**config.mk**
```make
export PLATFORM = ihp-sg13g2
export DESIGN_NAME = fast_square_tx_bb
export DESIGN_NICKNAME = d
export VERILOG_FILES = /design/src/rtl/fast_square_pkg.sv /design/src/rtl/fast_square_tx_unpack.sv /design/src/rtl/fast_square_tx_bb.sv
export SDC_FILE = /design/constraint.sdc
export NUM_CORES = 1
export LEC_CHECK = 0
export BUFFER_PORTS_ARGS = -buffer_cell sg13g2_buf_1
export CAP_MARGIN = 20
export CORE_MARGIN = 24
export CORE_UTILIZATION = 25
export DETAILED_ROUTE_END_ITERATION = 8
export PLACE_DENSITY = 0.51
export SYNTH_ARGS = -nofsm -noshare
export SYNTH_HDL_FRONTEND = slang
export SYNTH_SLANG_ARGS = --single-unit
```
**constraint.sdc**
```tcl
create_clock -name clock_i -period 1.8 [get_ports clock_i]
set_input_delay 0.18 -clock clock_i [delete_from_list [all_inputs] [get_ports clock_i]]
set_output_delay 0.18 -clock clock_i [all_outputs]
set_load 0.05 [all_outputs]
```
**src/rtl/fast_square_pkg.sv**
```systemverilog
// fast_square_pkg: shared constants and types for the fast-square link.
// Holds the restart marker word, the TX state enum, the default sample
// amplitude and the bit-to-sample mapping helper used by the TX unpacker.
package fast_square_pkg;

    localparam int unsigned WORD_W = 16;
    localparam int unsigned CNT_W  = 4;

    // Marker word honoured on both receive and transmit paths.
    localparam logic [WORD_W-1:0] RESTART_WORD = 16'h8000;

    // Default magnitude of emitted samples (valid range 1..32767).
    localparam logic [WORD_W-1:0] DEFAULT_AMPLITUDE = 16'd8192;

    typedef enum logic [1:0] {
        IDLE    = 2'd0,
        RUN     = 2'd1,
        STARVED = 2'd2
    } tx_state_e;

    // Map one packed bit to a signed sample: 1 -> +amp, 0 -> -amp (two's complement).
    function automatic logic [WORD_W-1:0] map_bit(input logic b, input logic [WORD_W-1:0] amp);
        return b ? amp : WORD_W'(WORD_W'(0) - amp);
    endfunction

endpackage

```
**src/rtl/fast_square_tx_unpack.sv**
```systemverilog
// fast_square_tx_unpack: one channel of the TX unpacker.
// Holds the active shift word, emits its MSB as a +/-amplitude sample and
// shifts left on every emit. The sample output is registered.
// Ports:
//   clk_i, rst_i    clock, synchronous active-high reset
//   load_i          take word_i into the shift register
//   word_i          word to load (oldest sample in bit 15)
//   emit_i          output the mapped MSB and shift left
//   zero_i          force the sample output to 0 (idle strobe or disabled)
//   flush_i         drop the shift contents
//   sample_o        registered signed sample
module fast_square_tx_unpack
    import fast_square_pkg::*;
#(
    parameter logic [15:0] AMPLITUDE = DEFAULT_AMPLITUDE
) (
    input  logic        clk_i,
    input  logic        rst_i,
    input  logic        load_i,
    input  logic [15:0] word_i,
    input  logic        emit_i,
    input  logic        zero_i,
    input  logic        flush_i,
    output logic [15:0] sample_o
);

    logic [15:0] sh_q, sh_d;
    logic [15:0] sample_q, sample_d;

    // Next shift word: a load replaces the word even when the last bit of the
    // previous one is being emitted in the same cycle.
    always_comb begin
        sh_d     = sh_q;
        sample_d = sample_q;
        if (emit_i) begin
            sample_d = map_bit(sh_q[15], AMPLITUDE);
        end else if (zero_i) begin
            sample_d = 16'd0;
        end
        if (load_i) begin
            sh_d = word_i;
        end else if (flush_i) begin
            sh_d = 16'd0;
        end else if (emit_i) begin
            sh_d = {sh_q[14:0], 1'b0};
        end
    end

    always_ff @(posedge clk_i) begin
        if (rst_i) begin
            sh_q     <= 16'd0;
            sample_q <= 16'd0;
        end else begin
            sh_q     <= sh_d;
            sample_q <= sample_d;
        end
    end

    assign sample_o = sample_q;

endmodule

```
**src/rtl/fast_square_tx_bb.sv**
```systemverilog
// fast_square_tx_bb: transmit baseband unpacker for the fast-square link.
// Accepts packed 16-bit I/Q words (oldest sample in bit 15) into a one-entry
// holding buffer, moves them into per-channel shift registers and emits one
// +/-AMPLITUDE sample pair per enabled sample strobe.
// Optional feature: define FAST_SQUARE_TX_MARKER_EN to treat an accepted
// 16'h8000/16'h8000 pair as a restart marker (flush, back to IDLE, pulse
// restart_o, clear underrun). Without it the marker is ordinary data.
// Ports:
//   clock_i, reset_i           clock, synchronous active-high reset
//   enable_i                   low: strobes ignored, samples forced to 0
//   sample_strobe_i            one pulse per output sample
//   in_valid_i / in_ready_o    word-pair handshake (in_ready_o is combinational)
//   i_word_i, q_word_i         packed I/Q bits
//   i_out_o, q_out_o           registered signed samples
//   out_strobe_o               samples updated this cycle
//   underrun_o                 sticky: strobe with no data after a word ran out
//   restart_o                  one-cycle pulse after a marker is consumed
module fast_square_tx_bb
    import fast_square_pkg::*;
#(
    parameter logic [15:0] AMPLITUDE = DEFAULT_AMPLITUDE
) (
    input  logic        clock_i,
    input  logic        reset_i,
    input  logic        enable_i,
    input  logic        sample_strobe_i,
    input  logic        in_valid_i,
    output logic        in_ready_o,
    input  logic [15:0] i_word_i,
    input  logic [15:0] q_word_i,
    output logic [15:0] i_out_o,
    output logic [15:0] q_out_o,
    output logic        out_strobe_o,
    output logic        underrun_o,
    output logic        restart_o
);

    tx_state_e        state_q;
    logic [15:0]      hold_i_q, hold_i_d;
    logic [15:0]      hold_q_q, hold_q_d;
    logic             hold_valid_q, hold_valid_d;
    logic [CNT_W-1:0] bitcnt_q, bitcnt_d;
    logic             active_q, active_d;
    logic             underrun_q, underrun_d;
    logic             out_strobe_q;
    logic             restart_q;

    logic strobe_en;
    logic accept;
    logic marker;
    logic store;
    logic emit;
    logic word_end;
    logic load;
    logic zero_out;

    assign in_ready_o = !hold_valid_q && !reset_i;
    assign accept     = in_valid_i && in_ready_o;
    assign strobe_en  = enable_i && sample_strobe_i;

`ifdef FAST_SQUARE_TX_MARKER_EN
    assign marker = accept && (i_word_i == RESTART_WORD) && (q_word_i == RESTART_WORD);
`else
    assign marker = 1'b0;
`endif

    assign store    = accept && !marker;
    assign emit     = strobe_en && active_q;
    assign word_end = emit && (bitcnt_q == CNT_W'(15));
    // Hold entry moves in when the shift pair is free or frees up this cycle.
    assign load     = hold_valid_q && (!active_q || word_end);
    // Idle strobe or disabled block drives zero samples.
    assign zero_out = !enable_i || (sample_strobe_i && !active_q);

    // Buffer, bit counter and sticky underrun next-state.
    always_comb begin
        hold_i_d     = hold_i_q;
        hold_q_d     = hold_q_q;
        hold_valid_d = hold_valid_q;
        bitcnt_d     = bitcnt_q;
        active_d     = active_q;
        underrun_d   = underrun_q;

        if (load) begin
            hold_valid_d = 1'b0;
        end
        if (store) begin
            hold_valid_d = 1'b1;
            hold_i_d     = i_word_i;
            hold_q_d     = q_word_i;
        end

        if (load) begin
            bitcnt_d = '0;
            active_d = 1'b1;
        end else if (emit) begin
            bitcnt_d = bitcnt_q + CNT_W'(1);
            if (word_end) begin
                active_d = 1'b0;
            end
        end

        if (strobe_en && !active_q && (state_q == STARVED)) begin
            underrun_d = 1'b1;
        end

        // Marker discards the partial word and any pending entry.
        if (marker) begin
            hold_valid_d = 1'b0;
            active_d     = 1'b0;
            bitcnt_d     = '0;
            underrun_d   = 1'b0;
        end
    end

    // State machine and registered status outputs.
    always_ff @(posedge clock_i) begin
        if (reset_i) begin
            state_q      <= IDLE;
            hold_i_q     <= 16'd0;
            hold_q_q     <= 16'd0;
            hold_valid_q <= 1'b0;
            bitcnt_q     <= '0;
            active_q     <= 1'b0;
            underrun_q   <= 1'b0;
            out_strobe_q <= 1'b0;
            restart_q    <= 1'b0;
        end else begin
            hold_i_q     <= hold_i_d;
            hold_q_q     <= hold_q_d;
            hold_valid_q <= hold_valid_d;
            bitcnt_q     <= bitcnt_d;
            active_q     <= active_d;
            underrun_q   <= underrun_d;
            out_strobe_q <= strobe_en;
            restart_q    <= marker;

            if (marker) begin
                state_q <= IDLE;
            end else begin
                case (state_q)
                    IDLE:    if (load) state_q <= RUN;
                    RUN:     if (word_end && !load) state_q <= STARVED;
                    STARVED: if (load) state_q <= RUN;
                    default: state_q <= IDLE;
                endcase
            end
        end
    end

    fast_square_tx_unpack #(
        .AMPLITUDE (AMPLITUDE)
    ) u_unpack_i (
        .clk_i    (clock_i),
        .rst_i    (reset_i),
        .load_i   (load),
        .word_i   (hold_i_q),
        .emit_i   (emit),
        .zero_i   (zero_out),
        .flush_i  (marker),
        .sample_o (i_out_o)
    );

    fast_square_tx_unpack #(
        .AMPLITUDE (AMPLITUDE)
    ) u_unpack_q (
        .clk_i    (clock_i),
        .rst_i    (reset_i),
        .load_i   (load),
        .word_i   (hold_q_q),
        .emit_i   (emit),
        .zero_i   (zero_out),
        .flush_i  (marker),
        .sample_o (q_out_o)
    );

    assign out_strobe_o = out_strobe_q;
    assign underrun_o   = underrun_q;
    assign restart_o    = restart_q;

endmodule

```
== Yosys cells after proc, flatten, opt, wreduce, memory -nomap -nowiden ==
Cells that the tools add are included.
Word-level totals
  register bits: 106
  input bits: 37
  output and inout bits: 36
  logic and storage cells: 61
Operators by class
  add/subtract/negate cells: 1
  equal/unequal tests: 5
  mux-type cells: 17
  reductions and logical operators: 26
Operator list (number)
  2-to-1 mux 16 bit: 9
  logical AND 1 bit: 10
  nonzero test 2 bit: 4
  zero test 1 bit: 5
  2-to-1 mux 1 bit: 5
  adder 4 x 1 -> 4 bit, second input constant: 1
  == test 4 bit, second input constant: 1
  2-to-1 mux 2 bit: 2
  one-hot mux 2 bit (2 select lines): 1
  AND reduction 2 bit: 2
  OR reduction 2 bit: 2
  == test 2 x 1 -> 1 bit, second input constant: 1
  == test 2 bit, second input constant: 1
  zero test 2 bit: 1
  logical OR 1 bit: 2
  != test 2 x 1 -> 1 bit, second input constant: 1
  != test 2 bit, second input constant: 1

== Longest topological paths before layout ==
Gate-level depths: netlist (run 1).
  depth after elaboration: 9
  gate-level depth with buffers: 7
  gate-level depth less buffers: 4

== Modules after synthesis ==
Synthesis (run 1) repeated with hierarchy kept, for this count alone.
Second synthesis, totals
  cell total of the unflattened synthesis: 427
  area, all modules: 7423.3 sq um
By module, submodules not included
  fast_square_tx_unpack: times used 2, cells each 114, area an instance 1944.4 sq um, sequential area each 881.8 sq um
  fast_square_tx_bb: times used 1, cells each 199, area an instance 3534.5 sq um, sequential area each 2057.5 sq um

== Least setup slack after synthesis (run 1) ==
No wires, ideal clock.
  kind: register -> register
  start point: register hold_valid_q
  end point: register hold_i_q[0]
  setup time: 0.128 ns
  arrival: 1.103 ns
  required time: 1.672 ns
  path slack: 0.569 ns
  stages on the path, launching flop included: 8
  path buffers: 3
  clock period less this slack: 1.231 ns
  cell sequence: dfrbpq_1 > buf_8 > nor2_1 > and2_1 > buf_2 > buf_2 > nand2_1 > o21ai_1
Between the ends
  longest elaborated chain between the ends: 3
Ends and longest elaborated chain
  start, declared: RTL line fast_square_tx_bb.sv:41  | logic hold_valid_q, hold_valid_d;
  start signal, assigned: RTL line fast_square_tx_bb.sv:131  | hold_valid_q <= hold_valid_d;
  zero test 1 bit: RTL line fast_square_tx_bb.sv:57  | assign in_ready_o = !hold_valid_q && !reset_i;
  logical AND 1 bit: RTL line fast_square_tx_bb.sv:57
  named net in_ready_o: RTL line fast_square_tx_bb.sv:28  | output logic in_ready_o,
  logical AND 1 bit: RTL line fast_square_tx_bb.sv:58  | assign accept = in_valid_i && in_ready_o;
  end signal, assigned: RTL line fast_square_tx_bb.sv:129  | hold_i_q <= hold_i_d;
  end, declared: RTL line fast_square_tx_bb.sv:39  | logic [15:0] hold_i_q, hold_i_d;
The timed path passes the listed nets, and every way through them passes these cells.
A chain may end at the register's enable or synchronous reset.

== Worst setup path in the final report (run 1) ==
  start point: register active_q
  end point: register u_unpack_q.sh_q[13]
Between the ends
  longest elaborated chain between the ends: 5
  elaborated cells between the ends (all ways): 7
  those cells by class: 1 x mux; 6 x reduce/logical
Ends and longest elaborated chain
  start, declared: RTL line fast_square_tx_bb.sv:43  | logic active_q, active_d;
  start signal, assigned: RTL line fast_square_tx_bb.sv:133  | active_q <= active_d;
  logical AND 1 bit: RTL line fast_square_tx_bb.sv:68  | assign emit = strobe_en && active_q;
  logical AND 1 bit: RTL line fast_square_tx_bb.sv:69  | assign word_end = emit && (bitcnt_q == CNT_W'(15));
  logical OR 1 bit: RTL line fast_square_tx_bb.sv:71  | assign load = hold_valid_q && (!active_q || word_end);
  logical AND 1 bit: RTL line fast_square_tx_bb.sv:71
  2-to-1 mux 16 bit / nonzero test 2 bit (equally long branches)
  end signal, assigned: RTL line fast_square_tx_unpack.sv:51  | sh_q <= 16'd0;
  end signal, assigned: RTL line fast_square_tx_unpack.sv:54  | sh_q <= sh_d;
  end, declared: RTL line fast_square_tx_unpack.sv:27  | logic [15:0] sh_q, sh_d;
Parallel ways exist; a longest one is shown, timed or not.

==> results.sh, run 1 <==
export IMPL_status="complete, but fails checks"
export IMPL_violations="max-fanout violations"
export IMPL_yosysUniqueCellTypes=29
export IMPL_rrSetupSlack_ps=490
export IMPL_grt_pass1_vias=3503
export IMPL_numCtsBuffers=17
export IMPL_final_util_pct=31.2
export IMPL_hpwl_mm=11.4
export IMPL_skew_ps=5.25
export IMPL_cts_sinks=77
export IMPL_fp_dieH_microns=223
export IMPL_synth_area_leaders="dfrbpq_1 49%, o21ai_1 7.9%, nor4_2 7.4%"
export IMPL_period_minus_slack_ps=1310
export IMPL_critPathRequiredTime_ps=1960
export IMPL_cts_clk_slew_worst_paths_ps=30
export IMPL_synth_area_sq_um=7670
export IMPL_grt_pass1_wl_mm=23.0
export IMPL_tns_ps=0
export IMPL_placeableCoreArea_sq_um=29700
export IMPL_numPortBuffers=45
export IMPL_first_pass_iters=4
export IMPL_wire_per_inst_microns=23.6
export IMPL_ys_warnings_count=1
export IMPL_synth_cells=462
export IMPL_dr_wl_metal4_microns=145
export IMPL_path_buf_inv=3
export IMPL_place_area_sq_um=8510
export IMPL_synth_mux_area_share_pct=0.237
export IMPL_ys_seq_area_share_pct=49.2
export IMPL_hp_class="input port to flip-flop"
export IMPL_clock_tree_root_cell="buf_8"
export IMPL_clk_latency_ps=300
export IMPL_timing_final_crit_share_pct=72.7
export IMPL_die_w_microns=223
export IMPL_nets=654
export IMPL_end_kind="flip-flop"
export IMPL_synth_seq_cells=77
export IMPL_fillerInstances=1993
export IMPL_synth_xor_area_share_pct=0.568
export IMPL_slew_viol_final=0
export IMPL_cp_start_kind="flip-flop"
export IMPL_synth_comb_area_leader="simple AND/OR/NAND/NOR gates"
export IMPL_crit_path_top_delay_cell="dfrbpq_1"
export IMPL_final_layout_size_suffix_gt1_share_pct=8.25
export IMPL_reg2reg_depth=7
export IMPL_wl_mm=14.6
export IMPL_synth_commonest_cells="77 x dfrbpq_1, 67 x o21ai_1, 50 x buf_1"
export IMPL_num_rows=45
export IMPL_path_delay_family="buffers and inverters"
export IMPL_postRouteAntennaNets=0
export IMPL_ys_flop_type="dfrbpq_1"
export IMPL_cellPowerDensity_nw_per_um2=517
export IMPL_timing_fmax_mhz=764
export IMPL_tightest_slew_ps=412
export IMPL_antenna_found_initial=0
export IMPL_rsz0062_at_grt="no"
export IMPL_vias_per_cell=5.36
export IMPL_cts_repair_resized=0
export IMPL_hp_start="q_word_i[4]"
export IMPL_yosysMostFrequentCell="dfrbpq_1"
export IMPL_critical_path_max_fanout=8
export IMPL_design_die_area_sq_um=49800
export IMPL_timing_rr_end="u_unpack_q.sh_q[13]"
export IMPL_synthSimpleGateAreaFrac_pct=31.2
export IMPL_holdPathEnd="hold_q_q[4]"
export IMPL_synth_compound_area_share_pct=9.49
export IMPL_antennaDiodeCount=0
export IMPL_min_path_cells=3
export IMPL_finalInstanceArea_sq_um=9280
export IMPL_cap_violations=0
export IMPL_r2r_start="active_q"
export IMPL_slowest_delay_ps=210
export IMPL_drc_errors=0
export IMPL_gp_congestion=0.495
export IMPL_hold_violations=0
export IMPL_drt_iter0_drc=117
export IMPL_critPathArrivalTime_ps=1460
export IMPL_drv_fanout=1
export IMPL_tap_cells=0
export IMPL_leakagePower_nw=1320
export IMPL_path_cells="buf_1, nand2b_1, buf_2, buf_1, nand3b_1, o21ai_1, nor4_2"
export IMPL_irDropWorstVdd_mv=5.84
export IMPL_routed_wl_metal3_mm=6.65
export IMPL_grt_max_degree=17
export IMPL_start_util_pct=25.8
export IMPL_cts_setup_buffers=0
export IMPL_htree_num_levels=4
export IMPL_cpMostUsedCell="buf_1"
export IMPL_clock_path_buffers=2
export IMPL_critPathKind="flip-flop to flip-flop"
export IMPL_synthDominantCellAreaShare_pct=49.2
export IMPL_hold_buffers=0
export IMPL_yosysTopAreaCell="dfrbpq_1"
export IMPL_cts_tree="built"
export IMPL_slew_headroom_pct=83.6
export IMPL_synth_area_per_cell_sq_um=16.6
export IMPL_setup_viol=0
export IMPL_syn_to_final_growth_pct=21.0
export IMPL_overflow=0
export IMPL_via_count=3315
export IMPL_track_usage_pct=4.15
export IMPL_wl_metal2_mm=7.79
export IMPL_io_pins=73
-- flip-flops by register name (all words and copies together), names as in the netlist, 2 cells and up --
signal               flops
state_q                  2
u_unpack_i.sh_q         16
hold_i_q                16
hold_q_q                16
bitcnt_q                 4
u_unpack_q.sample_o      2
u_unpack_q.sh_q         16
-- where the power goes --
part	switching, mW	internal [mW]
clock	0.558	1.33
sequential	0.0507	2.47
combinational	0.238	0.144
-- through the flow --
stage / total power [mW] / hold slack, ps / setup slack [ps] / cells
after floorplan: 2.84 / 276 / 569 / 564
after global placement: 2.91 / 295 / 408 / 598
after detailed placement: 2.92 / 300 / 376 / 598
after CTS: 4.84 / 10.4 / 444 / 618
after global routing: 4.97 / 10.9 / 316 / 618
final: 4.80 / 35.9 / 491 / 618
-- worst max-delay path by stage --
| stage | startpoint | endpoint | cells past startpoint |
|---|---|---|---|
| floorplan | hold_valid_q | hold_i_q[0] | 7 |
| global placement | enable_i | u_unpack_i.sh_q[4] | 7 |
| detailed placement | enable_i | u_unpack_i.sh_q[7] | 7 |
| CTS | active_q | u_unpack_q.sh_q[7] | 5 |
| global route | hold_valid_q | u_unpack_i.sh_q[10] | 7 |
| finish | active_q | u_unpack_q.sh_q[13] | 7 |
-- worst register-to-register path, stage by stage, from the launching register on --
cell and delay, ps:
dfrbpq_1 210, buf_1 130, nand2b_1 200, buf_2 170, buf_1 160, nand3b_1 80
o21ai_1 70, nor4_2 150
-- area by class of cell --
type | count | area (sq um) | area share [%]
Sequential cell | 77 | 3770 | 40.6
Multi-Input combinational cell | 309 | 3180 | 34.3
Timing Repair Buffer | 104 | 782 | 8.43
Tie cell | 104 | 755 | 8.13
Clock buffer | 17 | 749 | 8.07
Inverter | 4 | 21.8 | 0.235
Clock inverter | 3 | 16.3 | 0.176
-- cells by family after synthesis --
group,after synthesis
AND/OR/NAND/NOR,226
other,2
AO/OA/AOI/OAI,79
buffers and inverters,74
multiplexers,1
XOR/XNOR,3
flip-flops,77
-- cells in the final DEF, fill, tap and decap left out, drive strengths merged, types with 2 or more instances in the layout --
cell type,instances
a21oi,9
and2,2
and3,4
buf,121
dfrbpq,77
inv,7
nand2,41
nand2b,39
nand3,3
nand3b,33
nand4,2
nor2,37
nor3,30
nor4,33
o21ai,67
tiehi,77
tielo,27
xor2,2
-- routing by layer --
| metal | share of wire, % | track usage (%) | vias to the layer above |
|---|---|---|---|
| Metal2 | 53 | 10.1 | 1437 |
| Metal3 | 46 | 6.83 | 36 |
| Metal5 | 0 | 0 | - |
| Metal4 | 0.99 | 0 | 0 |
| Metal1 | - | - | 1842 |
No activity file was read; power rests on OpenSTA's default activity.
==> inputs of run 2 (changes only) <==
--- a/config.mk
+++ b/config.mk
@@ -5,12 +5,13 @@
 export SDC_FILE = /design/constraint.sdc
 export NUM_CORES = 1
 export LEC_CHECK = 0
+export ABC_AREA = 1
 export BUFFER_PORTS_ARGS = -buffer_cell sg13g2_buf_1
 export CAP_MARGIN = 20
 export CORE_MARGIN = 24
 export CORE_UTILIZATION = 25
 export DETAILED_ROUTE_END_ITERATION = 8
-export PLACE_DENSITY = 0.51
+export PLACE_DENSITY = 0.52
 export SYNTH_ARGS = -nofsm -noshare
 export SYNTH_HDL_FRONTEND = slang
 export SYNTH_SLANG_ARGS = --single-unit
==> constraint.sdc (replaced) <==
create_clock -name clock_i -period 1.15 [get_ports clock_i]
set_input_delay 0.115 -clock clock_i [delete_from_list [all_inputs] [get_ports clock_i]]
set_output_delay 0.115 -clock clock_i [all_outputs]
set_load 0.05 [all_outputs]
==> results.sh, run 2 <==
export IMPL_status="complete, but fails checks"
export IMPL_violations="max-fanout violations"
export IMPL_finalInstanceArea_sq_um=9830
export IMPL_skew_ps=15.8
export IMPL_gp_congestion=0.495
export IMPL_grt_max_degree=17
export IMPL_synth_commonest_cells="77 x dfrbpq_1, 73 x inv_1, 73 x nand2_1"
export IMPL_tap_cells=0
export IMPL_yosysUniqueCellTypes=17
export IMPL_synth_seq_cells=77
export IMPL_synthDominantCellAreaShare_pct=52.7
export IMPL_multi_input_area_sq_um=2560
export IMPL_design_die_area_sq_um=47200
export IMPL_hp_class="input port to flip-flop"
export IMPL_tns_ps=0
export IMPL_ys_flop_type="dfrbpq_1"
export IMPL_tightest_slew_ps=236
export IMPL_numCtsBuffers=17
export IMPL_track_usage_pct=4.13
export IMPL_stdcell_count=707
export IMPL_cp_start_kind="flip-flop"
export IMPL_drt_iter0_drc=125
export IMPL_placeableCoreArea_sq_um=28100
export IMPL_path_delay_family="simple AND/OR/NAND/NOR gates"
export IMPL_synth_area_leaders="dfrbpq_1 53%, nand3_1 8.0%, nor2b_1 7.7%"
export IMPL_grt_pass1_vias=3659
export IMPL_clock_path_buffers=2
export IMPL_cellPowerDensity_nw_per_um2=788
export IMPL_power_frac_comb_pct=10.8
export IMPL_hold_violations=0
export IMPL_yosysMostFrequentCell="dfrbpq_1"
export IMPL_critical_path_max_fanout=7
export IMPL_overflow=0
export IMPL_antenna_found_initial=0
export IMPL_via_count=3339
export IMPL_period_minus_slack_ps=1040
export IMPL_clk_latency_ps=310
export IMPL_path_buf_inv=4
export IMPL_rsz0062_at_grt="no"
export IMPL_synth_area_per_cell_sq_um=14.1
export IMPL_power_switching_mw=1.39
export IMPL_place_area_sq_um=8360
export IMPL_switching_share_pct=18.0
export IMPL_syn_to_final_growth_pct=37.2
export IMPL_final_util_pct=35.0
export IMPL_antennaDiodeCount=0
export IMPL_path_cells="inv_1, nor3_2, nand2_2, nand2_2, nand2_2, buf_8, buf_1, buf_1, nand2_1, nor2b_1, nor2b_1"
export IMPL_final_cell_mix="77 x tiehi, 76 x inv_1, 76 x dfrbpq_1"
export IMPL_leakagePower_nw=1190
export IMPL_hpwl_mm=10.9
export IMPL_timing_fmax_mhz=960
export IMPL_drc_errors=0
export IMPL_die_w_microns=217
export IMPL_fillerInstances=1868
export IMPL_dpl_cell_count=649
export IMPL_numPortBuffers=45
export IMPL_start_util_pct=25.5
export IMPL_synth_cells=507
export IMPL_wl_mm=13.9
export IMPL_clock_tree_root_cell="buf_8"
export IMPL_ys_warnings_count=1
export IMPL_timing_final_crit_share_pct=90.5
export IMPL_htree_num_levels=4
export IMPL_grt_pass1_wl_mm=22.5
export IMPL_wire_per_inst_microns=19.6
export IMPL_critPathArrivalTime_ps=1230
export IMPL_slowest_delay_ps=180
export IMPL_cap_violations=0
export IMPL_drv_fanout=1
export IMPL_fp_dieH_microns=217
export IMPL_slew_headroom_pct=90.6
export IMPL_setup_viol=0
export IMPL_cpMostUsedCell="nand2_2"
export IMPL_cts_clk_slew_worst_paths_ps=30
export IMPL_regArea_sq_um=3770
export IMPL_crit_path_top_delay_cell="dfrbpq_1"
export IMPL_clkPwrFrac_pct=38.1
export IMPL_first_pass_iters=4
export IMPL_postRouteAntennaNets=0
export IMPL_final_common_cell="tiehi"
export IMPL_ys_seq_area_share_pct=52.7
export IMPL_nets=743
export IMPL_cts_tree="built"
export IMPL_yosysTopAreaCell="dfrbpq_1"
export IMPL_end_kind="flip-flop"
export IMPL_vias_per_cell=4.72
export IMPL_slew_viol_final=0
export IMPL_synth_area_sq_um=7160
export IMPL_critPathRequiredTime_ps=1340
export IMPL_final_layout_size_suffix_gt1_share_pct=8.63
export IMPL_io_pins=73
export IMPL_irDropWorstVdd_mv=9.25
export IMPL_intPower_mw=6.35
export IMPL_cts_sinks=77
export IMPL_seqPwrFrac_pct=51.1
export IMPL_num_rows=44
export IMPL_critPathKind="flip-flop to flip-flop"
==> run 2: cell count changes after synthesis, sizes merged, moves of 30 or more <==
cell,previous run,this run
nand3,3,63
nor2b,1,61
nand3b,33,0
nor4,33,0
a21oi,9,39
nand2b,39,1
o21ai,67,34
inv,4,73
nand2,41,76
==> run 2: layer usage <==
layer / GRT usage, % / routed length, microns / vias up
Metal2: 10.3 / 7820 / 1406
Metal5: 0 / 0 / -
Metal3: 6.53 / 5940 / 16
Metal1: - / - / 1917
Metal4: 0.0924 / 109 / 0
==> run 2: cell families after synthesis <==
group / share of synthesized area [%]
flip-flops: 52.7
other: 0.203
buffers and inverters: 11.9
AND/OR/NAND/NOR: 25.7
AO/OA/AOI/OAI: 9.55
==> run 2: power groups by stage <==
| stage | sequential, mW | clock (mW) | combinational (mW) |
|---|---|---|---|
| 6_report | 3.95 | 2.95 | 0.839 |
| 3_5_place_dp | 3.99 | 0 | 0.728 |
| 4_1_cts | 3.96 | 3.02 | 0.801 |
| 3_3_place_gp | 3.98 | 0 | 0.720 |
| 2_1_floorplan | 3.97 | 0 | 0.532 |
| 5_1_grt | 3.97 | 3.13 | 0.941 |
==> run 2: worst paths after layout <==
path                    start            endpoint  slack (ps)  cells past startpoint
hold / removal     in_valid_i        hold_valid_q          10                      3
setup reg to reg  bitcnt_q[2]  u_unpack_i.sh_q[5]         110                     11
hold reg to reg    underrun_o          underrun_o         280                      2
setup / recovery  bitcnt_q[2]  u_unpack_i.sh_q[5]         110                     11
==> run 2: repair_timing <==
item / CTS / global route
gates resized for setup: 1 / 24
pin swaps: 0 / 4
endpoints found under the setup margin: 1 / 45
hold endpoints to repair: 33 / 0
setup buffers: 0 / 5
hold buffers: 33 / 0
==> run 2: through the flow <==
stage / hold slack, ps / setup slack (ps) / total power, mW
after floorplan: 208 / 105 / 4.50
after global placement: 287 / 10.1 / 4.70
after detailed placement: 275 / 12.6 / 4.71
after CTS: 3.16 / 3.33 / 7.77
after global routing: 11.5 / 1.76 / 8.04
final: 12.5 / 109 / 7.75
==> run 2: layout make-up <==
cell class | instances | share of cell area (%)
clock buffers | 17 | 7.62
clock inverters | 3 | 0.166
inverters | 73 | 4.04
multi-input cells | 294 | 26.0
flip-flops and latches | 77 | 38.4
tie cells | 104 | 7.68
repair buffers | 139 | 16.1
==> run 2: tightest hold or removal path, stage by stage <==
cell and delay, ps:
buf_1 70, inv_1 40, a21oi_1 60
==> inputs of run 3 (changes only) <==
--- a/config.mk
+++ b/config.mk
@@ -11,7 +11,8 @@
 export CORE_MARGIN = 24
 export CORE_UTILIZATION = 25
 export DETAILED_ROUTE_END_ITERATION = 8
-export PLACE_DENSITY = 0.52
+export PLACE_DENSITY = 0.51
+export REMOVE_ABC_BUFFERS = 1
 export SYNTH_ARGS = -nofsm -noshare
 export SYNTH_HDL_FRONTEND = slang
 export SYNTH_SLANG_ARGS = --single-unit
==> constraint.sdc (replaced) <==
create_clock -name clock_i -period 1.13 [get_ports clock_i]
set_input_delay 0.113 -clock clock_i [delete_from_list [all_inputs] [get_ports clock_i]]
set_output_delay 0.113 -clock clock_i [all_outputs]
set_load 0.05 [all_outputs]
==> results.sh, run 3 (same netlist as run 2, synthesis figures left out) <==
export IMPL_cts_sinks=77
export IMPL_wl_metal2_mm=7.40
export IMPL_wire_per_inst_microns=19.3
export IMPL_via_count=3382
export IMPL_fp_dieH_microns=217
export IMPL_cts_tree="built"
export IMPL_rrSetupSlack_ps=70
export IMPL_dr_wl_metal4_microns=116
export IMPL_grt_max_degree=17
export IMPL_slew_viol_final=0
export IMPL_final_layout_size_suffix_gt1_share_pct=9.34
export IMPL_clock_tree_root_cell="buf_8"
export IMPL_routed_wl_metal3_mm=6.36
export IMPL_cellPowerDensity_nw_per_um2=795
export IMPL_numPortBuffers=45
export IMPL_hold_violations=0
export IMPL_syn_to_final_growth_pct=38.8
export IMPL_skew_ps=4.64
export IMPL_start_util_pct=25.5
export IMPL_min_path_cells=3
export IMPL_hp_class="input port to flip-flop"
export IMPL_final_util_pct=35.4
export IMPL_placeableCoreArea_sq_um=28100
export IMPL_critPathArrivalTime_ps=1240
export IMPL_antenna_found_initial=0
export IMPL_wl_mm=13.9
export IMPL_hp_start="i_word_i[13]"
export IMPL_holdPathEnd="hold_i_q[13]"
export IMPL_r2r_start="bitcnt_q[1]"
export IMPL_grt_pass1_wl_mm=22.2
export IMPL_setup_viol=0
export IMPL_htree_num_levels=4
export IMPL_postRouteAntennaNets=0
export IMPL_cts_clk_slew_worst_paths_ps=30
export IMPL_cp_start_kind="flip-flop"
export IMPL_violations="max-fanout violations"
export IMPL_tap_cells=0
export IMPL_slew_headroom_pct=90.6
export IMPL_first_pass_iters=4
export IMPL_vias_per_cell=4.72
export IMPL_hpwl_mm=11.0
export IMPL_overflow=0
export IMPL_final_common_cell="buf_1"
export IMPL_reg2reg_depth=10
export IMPL_cap_violations=0
export IMPL_total_power_mw=7.90
export IMPL_design_die_area_sq_um=47200
export IMPL_clock_path_buffers=2
export IMPL_critPathKind="flip-flop to flip-flop"
export IMPL_timing_fmax_mhz=940
export IMPL_tns_ps=0
export IMPL_clk_latency_ps=290
export IMPL_gp_congestion=0.523
export IMPL_critical_path_max_fanout=7
export IMPL_period_minus_slack_ps=1060
export IMPL_end_kind="flip-flop"
export IMPL_leakagePower_nw=1180
export IMPL_timing_final_crit_share_pct=94.2
export IMPL_io_pins=73
export IMPL_irDropWorstVdd_mv=19.5
export IMPL_track_usage_pct=4.08
export IMPL_drv_fanout=1
export IMPL_status="complete, but fails checks"
export IMPL_timing_rr_end="u_unpack_q.sh_q[9]"
export IMPL_drt_iter0_drc=84
export IMPL_grt_pass1_vias=3607
export IMPL_critPathRequiredTime_ps=1310
export IMPL_num_rows=44
export IMPL_antennaDiodeCount=0
export IMPL_numCtsBuffers=17
export IMPL_drc_errors=0
export IMPL_final_cell_mix="86 x buf_1, 77 x tiehi, 74 x dfrbpq_1"
export IMPL_die_w_microns=217
export IMPL_nets=753
export IMPL_tightest_slew_ps=235
run 3: cell count changes in the layout (fill, tap and decap cells not counted), sizes merged:
cell	delta
buf	+10
run 3: cell type report:
type | instances | area, sq um
tie | 104 | 755
inverter | 73 | 403
sequential | 77 | 3780
clock buffer | 17 | 749
timing repair buffer | 149 | 1670
clock inverter | 3 | 16.3
fill | 1870 | 18200
multi-input combinational | 294 | 2570
run 3: through the flow:
| step | setup slack, ps | hold WS, ps | std cells | area (sq um) |
|---|---|---|---|---|
| floorplan | -1170 | 166 | 548 | 7450 |
| global route | -12.1 | 14.6 | 717 | 9940 |
| CTS | 15.9 | 0.293 | 710 | 9690 |
| finish | 65.6 | 22.7 | 717 | 9940 |
| global placement | 11.5 | 286 | 656 | 8390 |
| detailed placement | -4.49 | 289 | 656 | 8390 |
run 3: worst max path at each step:
stage | startpoint | to | slack (ps) | cells after the start
final | bitcnt_q[1] | u_unpack_q.sh_q[9] | 70 | 10
after global routing | hold_valid_q | u_unpack_q.sh_q[4] | -10 | 7
after CTS | bitcnt_q[0] | u_unpack_i.sh_q[5] | 20 | 10
after detailed placement | bitcnt_q[0] | state_q[1] | -4 | 8
after global placement | bitcnt_q[0] | u_unpack_q.sh_q[11] | 10 | 9
after floorplan | hold_valid_q | hold_i_q[0] | -1170 | 3
run 3: timing repair:
| action | in CTS | in global routing |
|---|---|---|
| setup buffers | 3 | 5 |
| endpoints found under the hold margin | 31 | 2 |
| hold buffers | 31 | 2 |
| gates resized for setup | 5 | 29 |
| pin swaps | 1 | 4 |
| setup endpoints to repair | 16 | 57 |
run 3: per-layer routing:
| metal | vias up | track usage (%) | part of all wire (%) |
|---|---|---|---|
| Metal1 | 1935 | - | - |
| Metal2 | 1422 | 9.82 | 53 |
| Metal3 | 25 | 6.80 | 46 |
| Metal4 | 0 | 0 | 0.84 |
| Metal5 | - | 0 | 0 |
run 3: critical path: stages (launching register included):
cell and delay, ps:
dfrbpq_2 190, nand2_2 60, nor3_2 100, nand2_2 70
nand2_2 90, nand2_2 70, buf_4 90, buf_4 90
nand2_1 40, nor2b_1 100, nor2b_1 40
run 3: power breakdown:
group / internal [mW] / switching (mW)
combinational: 0.401 / 0.470
clock: 2.12 / 0.881
sequential: 3.96 / 0.0670
total: 6.48 / 1.42
